<file path="src/rtl/wb_arb2_master_if.sv">
// Wishbone pipelined bus bundle between the two-port arbiter (master) and a slave.
interface wb_arb2_master_if #(
  parameter int unsigned AW = 8
);

  logic          wb_cyc_o;
  logic          wb_stb_o;
  logic          wb_we_o;
  logic [3:0]    wb_sel_o;
  logic [AW-1:0] wb_adr_o;
  logic [31:0]   wb_dat_o;
  logic          wb_ack_i;
  logic          wb_err_i;
  logic          wb_stall_i;
  logic [31:0]   wb_dat_i;

  modport master (
    output wb_cyc_o, wb_stb_o, wb_we_o, wb_sel_o, wb_adr_o, wb_dat_o,
    input  wb_ack_i, wb_err_i, wb_stall_i, wb_dat_i
  );

  modport slave (
    input  wb_cyc_o, wb_stb_o, wb_we_o, wb_sel_o, wb_adr_o, wb_dat_o,
    output wb_ack_i, wb_err_i, wb_stall_i, wb_dat_i
  );

endinterface

</file>
<file path="src/rtl/wb_arb2_master.sv">
// Two-requester round-robin arbiter driving a single Wishbone pipelined master
// port, one transaction at a time, with a per-transaction cycle timeout.
module wb_arb2_master #(
  parameter int unsigned AW      = 8,
  parameter int unsigned TIMEOUT = 255
) (
  input  logic                  clk_i,
  input  logic                  rst_i,
  input  logic                  m0_req_i,
  input  logic                  m0_we_i,
  input  logic [AW-1:0]         m0_adr_i,
  input  logic [31:0]           m0_dat_i,
  output logic                  m0_ack_o,
  output logic                  m0_err_o,
  output logic [31:0]           m0_dat_o,
  input  logic                  m1_req_i,
  input  logic                  m1_we_i,
  input  logic [AW-1:0]         m1_adr_i,
  input  logic [31:0]           m1_dat_i,
  output logic                  m1_ack_o,
  output logic                  m1_err_o,
  output logic [31:0]           m1_dat_o,
  wb_arb2_master_if.master      wb
);

  localparam int unsigned DW = 32;
  localparam int unsigned CW = 16;

  typedef enum logic [1:0] {
    IDLE = 2'd0,
    ADDR = 2'd1,
    DATA = 2'd2
  } state_e;

  state_e        state_q, state_d;
  logic          p0_q, p0_d;
  logic          p1_q, p1_d;
  logic          last_q, last_d;
  logic          gnt_q, gnt_d;
  logic [CW-1:0] cnt_q, cnt_d;
  logic          cyc_q, cyc_d;
  logic          stb_q, stb_d;
  logic          we_q, we_d;
  logic [AW-1:0] adr_q, adr_d;
  logic [DW-1:0] dat_q, dat_d;
  logic          ack0_q, ack0_d;
  logic          ack1_q, ack1_d;
  logic          err0_q, err0_d;
  logic          err1_q, err1_d;
  logic [DW-1:0] rdat0_q, rdat0_d;
  logic [DW-1:0] rdat1_q, rdat1_d;

  logic          pick;
  logic          tmo;
  logic          done;
  logic          fail;

  // Round-robin pick: on a tie the port not granted last wins, else the lone requester.
  assign pick = (p0_q && p1_q) ? ~last_q : p1_q;

  // Termination conditions; err wins over ack, timeout only counts when the slave is silent.
  assign tmo  = (cnt_q == CW'(TIMEOUT - 1));
  assign done = wb.wb_ack_i | wb.wb_err_i | tmo;
  assign fail = wb.wb_err_i | (tmo & ~wb.wb_ack_i);

  // Next-state and next-output logic for the bus FSM and requester pending bits.
  always_comb begin
    state_d = state_q;
    p0_d    = p0_q | m0_req_i;
    p1_d    = p1_q | m1_req_i;
    last_d  = last_q;
    gnt_d   = gnt_q;
    cnt_d   = cnt_q;
    cyc_d   = cyc_q;
    stb_d   = stb_q;
    we_d    = we_q;
    adr_d   = adr_q;
    dat_d   = dat_q;
    ack0_d  = 1'b0;
    ack1_d  = 1'b0;
    err0_d  = 1'b0;
    err1_d  = 1'b0;
    rdat0_d = rdat0_q;
    rdat1_d = rdat1_q;

    case (state_q)
      IDLE: begin
        if (p0_q || p1_q) begin
          state_d = ADDR;
          gnt_d   = pick;
          last_d  = pick;
          cnt_d   = '0;
          cyc_d   = 1'b1;
          stb_d   = 1'b1;
          we_d    = pick ? m1_we_i  : m0_we_i;
          adr_d   = pick ? m1_adr_i : m0_adr_i;
          dat_d   = pick ? m1_dat_i : m0_dat_i;
        end
      end

      ADDR, DATA: begin
        if (done) begin
          state_d = IDLE;
          cyc_d   = 1'b0;
          stb_d   = 1'b0;
          if (gnt_q) begin
            p1_d = 1'b0;
            if (fail) begin
              err1_d = 1'b1;
            end else begin
              ack1_d = 1'b1;
              if (!we_q) rdat1_d = wb.wb_dat_i;
            end
          end else begin
            p0_d = 1'b0;
            if (fail) begin
              err0_d = 1'b1;
            end else begin
              ack0_d = 1'b1;
              if (!we_q) rdat0_d = wb.wb_dat_i;
            end
          end
        end else begin
          cnt_d = cnt_q + CW'(1);
          if (state_q == ADDR && !wb.wb_stall_i) begin
            state_d = DATA;
            stb_d   = 1'b0;
          end
        end
      end

      default: begin
        state_d = IDLE;
        cyc_d   = 1'b0;
        stb_d   = 1'b0;
      end
    endcase
  end

  // FSM state register.
  always_ff @(posedge clk_i) begin
    if (rst_i) state_q <= IDLE;
    else       state_q <= state_d;
  end

  // Arbitration, counter, bus output and requester response registers.
  always_ff @(posedge clk_i) begin
    if (rst_i) begin
      p0_q    <= 1'b0;
      p1_q    <= 1'b0;
      last_q  <= 1'b1;
      gnt_q   <= 1'b0;
      cnt_q   <= '0;
      cyc_q   <= 1'b0;
      stb_q   <= 1'b0;
      we_q    <= 1'b0;
      adr_q   <= '0;
      dat_q   <= '0;
      ack0_q  <= 1'b0;
      ack1_q  <= 1'b0;
      err0_q  <= 1'b0;
      err1_q  <= 1'b0;
      rdat0_q <= '0;
      rdat1_q <= '0;
    end else begin
      p0_q    <= p0_d;
      p1_q    <= p1_d;
      last_q  <= last_d;
      gnt_q   <= gnt_d;
      cnt_q   <= cnt_d;
      cyc_q   <= cyc_d;
      stb_q   <= stb_d;
      we_q    <= we_d;
      adr_q   <= adr_d;
      dat_q   <= dat_d;
      ack0_q  <= ack0_d;
      ack1_q  <= ack1_d;
      err0_q  <= err0_d;
      err1_q  <= err1_d;
      rdat0_q <= rdat0_d;
      rdat1_q <= rdat1_d;
    end
  end

  assign wb.wb_cyc_o = cyc_q;
  assign wb.wb_stb_o = stb_q;
  assign wb.wb_we_o  = we_q;
  assign wb.wb_sel_o = 4'b1111;
  assign wb.wb_adr_o = adr_q;
  assign wb.wb_dat_o = dat_q;

  assign m0_ack_o = ack0_q;
  assign m0_err_o = err0_q;
  assign m0_dat_o = rdat0_q;
  assign m1_ack_o = ack1_q;
  assign m1_err_o = err1_q;
  assign m1_dat_o = rdat1_q;

endmodule

</file>
<file path="src/flat_wrapper.sv">
// flat-port wrapper written by rule: the top's interface ports become plain ports
module wb_arb2_master_flat 
#(
  parameter int unsigned AW      = 8,
  parameter int unsigned TIMEOUT = 255
)
  (clk_i, rst_i, m0_req_i, m0_we_i, m0_adr_i, m0_dat_i, m0_ack_o, m0_err_o, m0_dat_o, m1_req_i, m1_we_i, m1_adr_i, m1_dat_i, m1_ack_o, m1_err_o, m1_dat_o, wb_wb_cyc_o, wb_wb_stb_o, wb_wb_we_o, wb_wb_sel_o, wb_wb_adr_o, wb_wb_dat_o, wb_wb_ack_i, wb_wb_err_i, wb_wb_stall_i, wb_wb_dat_i);
  wb_arb2_master_if #(.AW(AW)) wb_i ();
  input  logic clk_i;
  input  logic rst_i;
  input  logic m0_req_i;
  input  logic m0_we_i;
  input  logic [AW-1:0] m0_adr_i;
  input  logic [31:0] m0_dat_i;
  output logic m0_ack_o;
  output logic m0_err_o;
  output logic [31:0] m0_dat_o;
  input  logic m1_req_i;
  input  logic m1_we_i;
  input  logic [AW-1:0] m1_adr_i;
  input  logic [31:0] m1_dat_i;
  output logic m1_ack_o;
  output logic m1_err_o;
  output logic [31:0] m1_dat_o;
  output wire logic [$bits(wb_i.wb_cyc_o)-1:0] wb_wb_cyc_o;
  output wire logic [$bits(wb_i.wb_stb_o)-1:0] wb_wb_stb_o;
  output wire logic [$bits(wb_i.wb_we_o)-1:0] wb_wb_we_o;
  output wire logic [$bits(wb_i.wb_sel_o)-1:0] wb_wb_sel_o;
  output wire logic [$bits(wb_i.wb_adr_o)-1:0] wb_wb_adr_o;
  output wire logic [$bits(wb_i.wb_dat_o)-1:0] wb_wb_dat_o;
  input wire logic [$bits(wb_i.wb_ack_i)-1:0] wb_wb_ack_i;
  input wire logic [$bits(wb_i.wb_err_i)-1:0] wb_wb_err_i;
  input wire logic [$bits(wb_i.wb_stall_i)-1:0] wb_wb_stall_i;
  input wire logic [$bits(wb_i.wb_dat_i)-1:0] wb_wb_dat_i;
  assign wb_wb_cyc_o = wb_i.wb_cyc_o;
  assign wb_wb_stb_o = wb_i.wb_stb_o;
  assign wb_wb_we_o = wb_i.wb_we_o;
  assign wb_wb_sel_o = wb_i.wb_sel_o;
  assign wb_wb_adr_o = wb_i.wb_adr_o;
  assign wb_wb_dat_o = wb_i.wb_dat_o;
  assign wb_i.wb_ack_i = wb_wb_ack_i;
  assign wb_i.wb_err_i = wb_wb_err_i;
  assign wb_i.wb_stall_i = wb_wb_stall_i;
  assign wb_i.wb_dat_i = wb_wb_dat_i;
  wb_arb2_master #(.AW(AW), .TIMEOUT(TIMEOUT)) u_core (.clk_i(clk_i), .rst_i(rst_i), .m0_req_i(m0_req_i), .m0_we_i(m0_we_i), .m0_adr_i(m0_adr_i), .m0_dat_i(m0_dat_i), .m0_ack_o(m0_ack_o), .m0_err_o(m0_err_o), .m0_dat_o(m0_dat_o), .m1_req_i(m1_req_i), .m1_we_i(m1_we_i), .m1_adr_i(m1_adr_i), .m1_dat_i(m1_dat_i), .m1_ack_o(m1_ack_o), .m1_err_o(m1_err_o), .m1_dat_o(m1_dat_o), .wb(wb_i));
endmodule
</file>
<file path="config.mk">
export PLATFORM = ihp-sg13g2
export DESIGN_NAME = wb_arb2_master_flat
export DESIGN_NICKNAME = d
export VERILOG_FILES = /design/src/rtl/wb_arb2_master_if.sv /design/src/rtl/wb_arb2_master.sv /design/src/flat_wrapper.sv
export SDC_FILE = /design/constraint.sdc
export NUM_CORES = 1
export LEC_CHECK = 0
export BUFFER_PORTS_ARGS = -buffer_cell sg13g2_buf_2
export CAP_MARGIN = 20
export CORE_UTILIZATION = 50
export DETAILED_ROUTE_END_ITERATION = 10
export GPL_ROUTABILITY_DRIVEN = 0
export HOLD_SLACK_MARGIN = 0.08
export PLACE_DENSITY = 0.8
export SLEW_MARGIN = 10
export SYNTH_ARGS = -nofsm -noshare
export SYNTH_HDL_FRONTEND = slang
export SYNTH_SLANG_ARGS = --single-unit
export TNS_END_PERCENT = 5
</file>
<file path="constraint.sdc">
create_clock -name clk_i -period 1.2 [get_ports clk_i]
set_input_delay 0.06 -clock clk_i [delete_from_list [all_inputs] [get_ports clk_i]]
set_output_delay 0.06 -clock clk_i [all_outputs]
set_load 0.005 [all_outputs]
</file>
Word-level counts from Yosys, hierarchy flattened

Cells that the tools add are included.

Output and inout bits: 115
Register bits: 133

Equality and inequality tests: 7
Muxes and demuxes: 25
Bitwise logic cells: 13
Add/sub/neg operators: 1
Reduce and logical (&&, ||, !) cells: 15

Operators by type and width:

| cell                                                 | number |
|---|---|
| two-way mux 16 bit                                   | 2 |
| two-way mux 32 bit                                   | 1 |
| case mux 16 bit (2 select lines)                     | 1 |
| adder 16 x 1 -> 16 bit, second input constant        | 1 |
| equality test 16 x 8 -> 1 bit, second input constant | 1 |
| two-way mux 1 bit                                    | 14 |
| AND reduction 5 bit                                  | 2 |
| two-way mux 8 bit                                    | 1 |
| OR reduction 4 bit                                   | 2 |
| inverter 1 bit                                       | 7 |
| two-way mux 2 bit                                    | 3 |
| AND reduction 2 bit                                  | 3 |
| bitwise OR 1 bit                                     | 5 |
| != test 2 x 1 -> 1 bit, second input constant        | 2 |
| case mux 1 bit (2 select lines)                      | 2 |
| case mux 2 bit (2 select lines)                      | 1 |
| != test 3 x 1 -> 1 bit, second input constant        | 1 |
| AND reduction 3 bit                                  | 1 |
| equality test 2 x 1 -> 1 bit, second input constant  | 1 |
| equality test 2 bit, second input constant           | 1 |
| logical AND 1 bit                                    | 2 |
| logical NOT 2 bit                                    | 1 |
| != test 2 bit, second input constant                 | 1 |
| nonzero test 2 bit                                   | 1 |
| 4 further kinds                                      | 4 |

Depth between registers and ports, before layout

Gate-level depths: netlist (run 1).

Depth in word-level cells: 5
Mapped depth: 8
Mapped depth without buffers: 5

Worst setup path after synthesis (run 1)

Ideal clock, no wire load.

Kind: register to register
From: reg, netlist name u_core.wb.wb_stb_o
To: reg u_core.cnt_q[14]
Arrival time: 0.951 ns
Clock period less this slack: 1.079 ns
Slack: 0.121 ns
Setup time: 0.128 ns
Cell stages (with the launch flop): 8
Cell sequence: dfrbpq_1 -> buf_8 -> xor2_1 -> and2_1 -> o21ai_1 -> buf_4 -> or4_1 -> o21ai_1

RTL lines:

| element              | line                  | text |
|---|---|---|
| end signal, assigned | wb_arb2_master.sv:170 | `cnt_q <= cnt_d;` |
| end, declared        | wb_arb2_master.sv:40  | `logic [CW-1:0] cnt_q, cnt_d;` |

Worst setup path after layout (run 1)

From: reg u_core.cnt_q[2]
To: reg u_core.cnt_q[15]

Cells in the longest elaborated chain, start to end: 4
Elaborated cells between the ends (all ways): 7
Classes of those cells: add/sub (1); eq/ne (2); mux (2); bitwise (1); reduce/logical (1)

RTL lines:

| element |
|---|
| branches (longest 4 deep; another with adder 16 x 1 -> 16 bit) |

Parallel ways; which one is timed is not known. The select of a mux whose other input is x is not followed.
A chain may end at the register's enable or synchronous reset.

==> impl_summary.md, run 1 <==
Outcome
The flow ran to the end, but the final reports show violations. The checks that failed: fanout limit.

STA
The actual slew at the worst max-slew pin is 0.2238 ns. The maximum frequency from static timing analysis is 833.7 MHz. The hold violation total from the final report was 0. The worst slack on hold paths is 0.2582 ns. The max-slew violation total from the final report is 0. The number of endpoints failing setup at the final stage is 0.

The setup clock skew after layout is 0.01832 ns. The setup TNS is 0 ns. The number of max-fanout violations in the final report is 1. The final cycle utilization of the critical path is 99.95%. Setup repair after global routing could not meet its margin everywhere.

The worst path in the final design needs a cycle of 1.199 ns, including I/O delays and setup. The worst max-slew margin expressed relative to the limit is 91.07%.

CTS
The clock passes through at most 3 buffers. The H-tree was split into 5 levels. The clock latency on the worst-skew pair is 0.38 ns. Buffers inserted during clock tree synthesis total 49. The root buffer cell chosen for the clock tree is buf_8. The TritonCTS clock tree is built.

The clock drives 132 sinks. The clock slew at the register clock pins of the worst setup and hold paths is 0.02 ns.

Final layout
After the last flow step, the layout net total stands at 1368. Summing all non-filler instances in the final layout gives an area of 18360 µm². The ratio of cells with drive above 1 in the final layout is 26.10%. Once layout is complete, the cells apart from fillers number 1249. Summing all multi-input logic gate instances after layout gives 4414 µm². Fill cells in the final layout number 772. The area growth from synthesis to layout is 60.14%.

The flip-flop and latch area is 6472 µm². The total inserted antenna cells is 0.

Power and ir drop
The analysis attributes to net switching a power of 2.389 mW. IR analysis of the VDD net gives a maximum drop of 8199 µV. The switching share of power is 18.00%. The part of the total power dissipated in sequential elements is 47.6%. The portion of total power attributed to combinational logic is 9.9%. The leakage power is 419.8 nW.

The clock network fraction of design power is 42.5%. The internal power of the cells totals 10.89 mW. Dividing total power by cell area gives a power density of 723.0 nW/µm².

Detailed routing
The number of iterations in the first detailed-routing pass is 4. The first routing iteration left 453 violations. The routed layout has 6872 vias. The per-cell via count in the routed design is 5.502.

For this run, design rule violations remaining after detail routing come to 0. The number of nets with antenna violations after detailed routing is 0. Dividing the detail-routed wire length by the instance count gives 28.95 µm. Summed over all layers, the routed wires come to 36160 µm.

Global routing
The initial antenna violation count is 0. The via count of the first global-routing pass is 7125. The wire length of the first global-routing pass is 53360 µm. The largest net degree at the start of global routing is 17. The all-layer global routing usage is 13.95%. The total overflow left after global routing is 0.

Critical path
The number of buffers and inverters on the critical path is 1. The largest single stage delay on the critical path is 0.21 ns. The highest-delay cell along the critical path is and4_2.

The gate family responsible for the most delay along the worst path is compound AO/OA/AOI/OAI gates. Across all register-to-register paths, the minimum setup slack is 0.0006 ns. For the worst flop-to-flop path, the logic depth is 6. The end of the worst register-to-register path is u_core.cnt_q[15]$_SDFFE_PP0P_. In this run the critical register-to-register path is launched from u_core.cnt_q[2]$_SDFFE_PP0P_. The most critical setup path has its endpoint at u_core.cnt_q[15]$_SDFFE_PP0P_.

The critical path goes through and4_2, nand4_1, o21ai_1, buf_2, a22oi_1, o21ai_1. The arrival time at the worst endpoint is 1.44 ns. Along the worst path, the maximum fanout reaches 5. The worst setup path is of the reg -> reg kind. STA classifies the critical path endpoint as a register. The launch point of the worst path is u_core.cnt_q[2]$_SDFFE_PP0P_. The critical path crosses 6 cells after its start point.

The library cell appearing most often on the critical path is o21ai_1. STA classifies the critical path startpoint as a register. The required time reported for the critical path endpoint is 1.44 ns.

Die
The die extent in x is 186.4 µm. The cell row count is 39. The vertical extent of the die is 186.4 µm. Once the floorplan was initialized, standard cells occupied 51.60% of the core. The die covers 34750 µm². The standard cell core area is 22220 µm². Across the placement rows, the number of tap cells is 0.

In this run the count of I/O pins placed on the die edge is 236.

Hold path
The path type of the worst min-delay path is in -> reg. The worst hold path begins at wb_wb_dat_i[14].

Yosys
Ranked by total cell area, the synthesized netlist is headed by dfrbpq_1 (56%), nand2_1 (9.0%), nor2_1 (6.8%). For this run, the number of Yosys warnings is 1. The flip-flop cell with the highest count after synthesis is dfrbpq_1. The cell area after synthesis is 11470 µm². The area share of the largest cell type after synthesis is 56.40%. A synthesized cell averages 17.01 µm².

The register bit count reported by yosys is 132. The synthesized netlist contains 30 unique library cells. The gate count after technology mapping is 674. The leading area contributor after synthesis is dfrbpq_1. By count the netlist is led by nand2_1 (142), dfrbpq_1 (132), nor2_1 (108), a21oi_1 (70), nor3_1 (51). Among all cell types in the netlist, the one instantiated most often is nand2_1. For this run, the register share of the synthesized area comes to 56.40%.

Job
The number of violations of the max-capacitance limit is 0.

Placed design
Input and output buffers added on the ports amount to 231. After detailed placement, the total cell area comes to 14660 µm². After legalization and detailed placement, the total HPWL measured 21560 µm. In this run, placement finished with an instance count of 1063.
flip-flops by register name, indices dropped and copies added (netlist names):
signal	cells
u_core.m1_dat_o	32
u_core.m1_ack_o	1
u_core.m1_err_o	1
u_core.p1_q	1
u_core.wb.wb_cyc_o	1
u_core.m0_err_o	1
u_core.p0_q	1
u_core.m0_ack_o	1
u_core.gnt_q	1
u_core.wb.wb_adr_o	8
u_core.wb.wb_stb_o	1
u_core.last_q	1
u_core.cnt_q	16
u_core.state_q	1
u_core.wb.wb_dat_o	32
u_core.m0_dat_o	32
u_core.wb.wb_we_o	1
metrics by stage:
stage | power (mW) | util [%] | setup slack, ns
after floorplan | 6.842 | - | 0.1207
after global placement | 7.294 | 65.99 | -0.01493
after detailed placement | 7.314 | 65.99 | -0.07381
after CTS | 13.15 | 82.08 | -0.02763
after global routing | 13.64 | 82.63 | -0.05633
final | 13.27 | 82.63 | 0.0005741
power groups by stage:
stage | sequential [mW] | clock (mW) | combinational, mW
6_report | 6.32 | 5.64 | 1.31
5_1_grt | 6.34 | 5.89 | 1.42
4_1_cts | 6.31 | 5.62 | 1.21
3_5_place_dp | 6.36 | 0 | 0.958
3_3_place_gp | 6.35 | 0 | 0.945
2_1_floorplan | 6.34 | 0 | 0.503
cell type report:
| type | count | share of cell area [%] |
|---|---|---|
| timing repair buffer | 440 | 26.66 |
| clock buffer | 49 | 8.193 |
| sequential | 132 | 35.25 |
| multi-input combinational | 476 | 24.04 |
| tie | 136 | 5.376 |
| inverter | 12 | 0.3558 |
| clock inverter | 4 | 0.1186 |
cells by family (layout without fill, tap and decap cells):
logic type / after synthesis / in the layout / synth area share [%]
other cells: 1 / 136 / 0.06330
mux: 41 / 41 / 6.488
simple gates: 337 / 337 / 23.18
xor+xnor: 14 / 14 / 1.772
flops: 132 / 132 / 56.40
buf+inv: 65 / 505 / 5.381
compound gates: 84 / 84 / 6.709
layout by cell type (no fill, tap or decap), drive strengths merged, types with 2 or more instances in the layout:
cell type	Yosys	layout
buf	53	363
nand2	143	143
tiehi	1	136
dfrbpq	132	132
dlygate4sd3	0	126
nor2	109	109
a21oi	70	70
nor3	52	52
mux2	41	41
inv	12	16
xnor2	13	13
o21ai	10	10
and2	6	6
nor4	6	6
nand4	5	5
a22oi	4	4
nand2b	4	4
nor2b	3	3
nand3	3	3
or4	2	2
worst reg2reg max path, stage by stage, from the launching register on:
cell and delay [ns]:
dfrbpq_2 0.18, and4_2 0.21, nand4_1 0.16, o21ai_1 0.18, buf_2 0.14, a22oi_1 0.08
o21ai_1 0.12
routing by layer:
layer   vias up  wire (µm)  GRT usage [%]
Metal4        6       2725          1.841
Metal3      327      14750          19.96
Metal2     3192      18650          35.84
Metal5        -         39        0.03085
Metal1     3347          -              -
what timing repair did:
item | in CTS | in global routing
setup endpoints to repair | 7 | 59
hold buffers | 124 | 2
setup buffers | 2 | 7
pin swaps | 2 | 8
gates resized for setup | 3 | 15
hold endpoints to repair | 119 | 8
worst min-delay path by stage:
stage | cells past startpoint | endpoint
after CTS | 3 | u_core.m1_err_o$_SDFF_PP0_
after global routing | 4 | u_core.m1_dat_o[25]$_SDFFE_PP0P_
after floorplan | 2 | u_core.m0_dat_o[0]$_SDFFE_PP0P_
after detailed placement | 3 | u_core.m0_dat_o[24]$_SDFFE_PP0P_
after global placement | 3 | u_core.m1_dat_o[22]$_SDFFE_PP0P_
final | 4 | u_core.m1_dat_o[14]$_SDFFE_PP0P_
Power figures use the tool's default switching activity.
==> inputs of run 2 (changes only) <==
CTS_BUF_LIST = sg13g2_buf_4   (was default)
HOLD_SLACK_MARGIN = default   (was 0.08)
RECOVER_POWER = 50   (was default)
==> impl_summary.md, run 2 (same netlist as run 1, synthesis figures left out) <==
Global routing
The first global-routing pass estimated 50950 µm of wire. The total congestion overflow after global routing is 0. The initial antenna violation count is 0. The largest net degree at the start of global routing is 17.

The all-layer global routing usage is 13.26%. The via count of the first global-routing pass came to 6986.

CTS
Clock-pin slew was measured on the worst setup and hold paths at 0.04 ns. TritonCTS built the clock tree. Counting the buffers created by CTS gives 49. The cell at the root of the clock tree is buf_4. The clock latency on the worst-skew pair is 0.39 ns. The clock sink count is 132. CTS built an H-tree with a depth of 5.

In this run the deepest clock path goes through 3 buffers.

Placed design
The total placed cells including tap cells is 1063. The HPWL after detailed placement is 21560 µm. The count of buffers from port buffering is 231. The instance area after placement is 14660 µm². At the placement stage, the worst setup path has a slack of -0.07381 ns.

Detailed routing
For this block, wires on Metal2 add up to 17520 µm. Wires add up to 34500 µm. The remaining routing DRC violations is 0. Detailed routing placed a total of 14460 µm of wire on Metal3. The number of iterations in the first detailed-routing pass is 5.

The final route contains 6743 vias. The routed length per instance is 27.69 µm. In this run, the number of DRC markers left after iteration 0 of detailed routing was 482.

The number of nets with antenna violations after detailed routing is 0. The per-cell via count in the routed design is 5.412. Wire segments on Metal4 add up to 2444 µm in the final route.

Hold path
The worst hold path cell count is 4. The path type of the worst min-delay path is in -> reg.

Job
The number of violations of the max-capacitance limit is 0.

Power and ir drop
The power per unit of standard cell area is 586.0 nW/µm². Overall power consumption after layout is estimated at 10.26 mW. Summed over all cells, the static leakage comes to 435.2 nW. The peak ir drop on the vdd network is 26030 µV.

Outcome
The run finished, with violations left. The checks that failed: fanout limit.

Critical path
The cell count along the critical path is 7. STA classifies the critical path endpoint as a register. The critical path goes through and4_2, nand4_1, o21ai_1, buf_2, buf_2, o21ai_1, and2_1. The arrival time at the worst endpoint is 1.44 ns. At the worst endpoint, the required time is 1.46 ns. The highest-delay cell along the critical path is and4_2. Along the worst path, the maximum fanout reaches 4. The largest single stage delay on the critical path is 0.22 ns. The critical path buffer and inverter count is 2. The worst register-to-register path has a depth of 7. The path type of the worst setup path is reg -> reg.

STA classifies the critical path startpoint as a register. The kind of cell with the highest combined delay along the critical path is simple AND/OR/NAND/NOR gates.

Die
In this run the vertical extent of the chip is 186.4 µm. The inserted tap cell count is 0. The effective utilization at floorplan is 51.60%. The count of pins on the block boundary is 236. The die extent in x is 186.4 µm.

In this run the standard cell core region covers 22220 µm². The initialized floorplan defines 39 standard-cell rows. The die covers 34750 µm².

STA
In this run the tightest slew margin relative to its limit is 91.31%. The max-slew violation total from the final report was 0. The maximum frequency from static timing analysis is 850.6 MHz. The hold violation total from the final report is 0.

The final critical delay including setup and external delays is 1.176 ns. The number of max-fanout violations in the final report is 1. The setup TNS is 0 ns. The setup clock skew after layout is 0.01296 ns. The worst slack on hold paths is 0.2369 ns. Setup violations remaining at the end of the flow were counted as 0. Once routing completed, OpenROAD measured the worst setup slack at 0.02441 ns. The actual slew at the worst max-slew pin is 0.2179 ns. Setup repair after global routing could not meet its margin everywhere. The final critical path takes up 97.97% of the cycle.

Final layout
The ratio of cells with drive above 1 in the final layout is 26.57%. The number of nets in the layout is 1365. The count of cells in the finished layout, fillers not included, comes to 1246.

The total non-filler cell area in the finished layout is 17510 µm². Once layout is complete, the utilization of the core stands at 78.81%. The area growth from synthesis to layout is 52.73%. The number of fillers in the final layout is 883. The library cells used most frequently in the layout, excluding fill and tap cells, are buf_2 (261), nand2_1 (141), tiehi (136). The total inserted antenna cells is 0. The leading cell type in the layout, fill and taps excluded is buf_2.
[run 2: area by class of cell]
| type | instances | area (µm²) | area share (%) |
|---|---|---|---|
| Clock buffer | 49 | 711.2 | 4.062 |
| Clock inverter | 4 | 21.77 | 0.1243 |
| Inverter | 12 | 65.32 | 0.3730 |
| Multi-Input combinational cell | 476 | 4422 | 25.25 |
| Sequential cell | 132 | 6474 | 36.97 |
| Tie cell | 136 | 987.0 | 5.637 |
| Timing Repair Buffer | 437 | 4830 | 27.58 |
[run 2: final timing paths]
check,from,to,slack [ns]
worst max register to register,u_core.cnt_q[5]$_SDFFE_PP0P_,u_core.wb.wb_stb_o$_SDFFE_PP0P_,0.02
worst min-delay path,wb_wb_dat_i[10],u_core.m0_dat_o[10]$_SDFFE_PP0P_,0.24
worst min register to register,u_core.m1_dat_o[9]$_SDFFE_PP0P_,u_core.m1_dat_o[9]$_SDFFE_PP0P_,0.30
worst max-delay path,u_core.cnt_q[5]$_SDFFE_PP0P_,u_core.wb.wb_stb_o$_SDFFE_PP0P_,0.02
[run 2: layer usage]
metal,track usage [%],share of wire [%]
Metal4,1.880,7.1
Metal5,0.06170,0.20
Metal3,19.58,42
Metal2,33.12,51
[run 2: report_power, final]
part           switching (mW)  total (mW)  internal, mW
clock network            1.16        2.66          1.50
registers              0.0869        6.30          6.21
logic                   0.612        1.30         0.690
[run 2: tightest hold or removal path: cells and delay by family]
family / cells / cell delay [ns]
AOI/OAI and AO/OA: 1 / 0.05
and+or+nand+nor: 1 / 0.04
buffers and inverters: 2 / 0.45
[run 2: repair_timing]
| item | in CTS | in global routing |
|---|---|---|
| pin swaps | 3 | 6 |
| endpoints found under the setup margin | 7 | 75 |
| endpoints found under the hold margin | 114 | 0 |
| gates resized for setup | 2 | 19 |
| hold buffers | 121 | 0 |
| setup buffers | 3 | 6 |
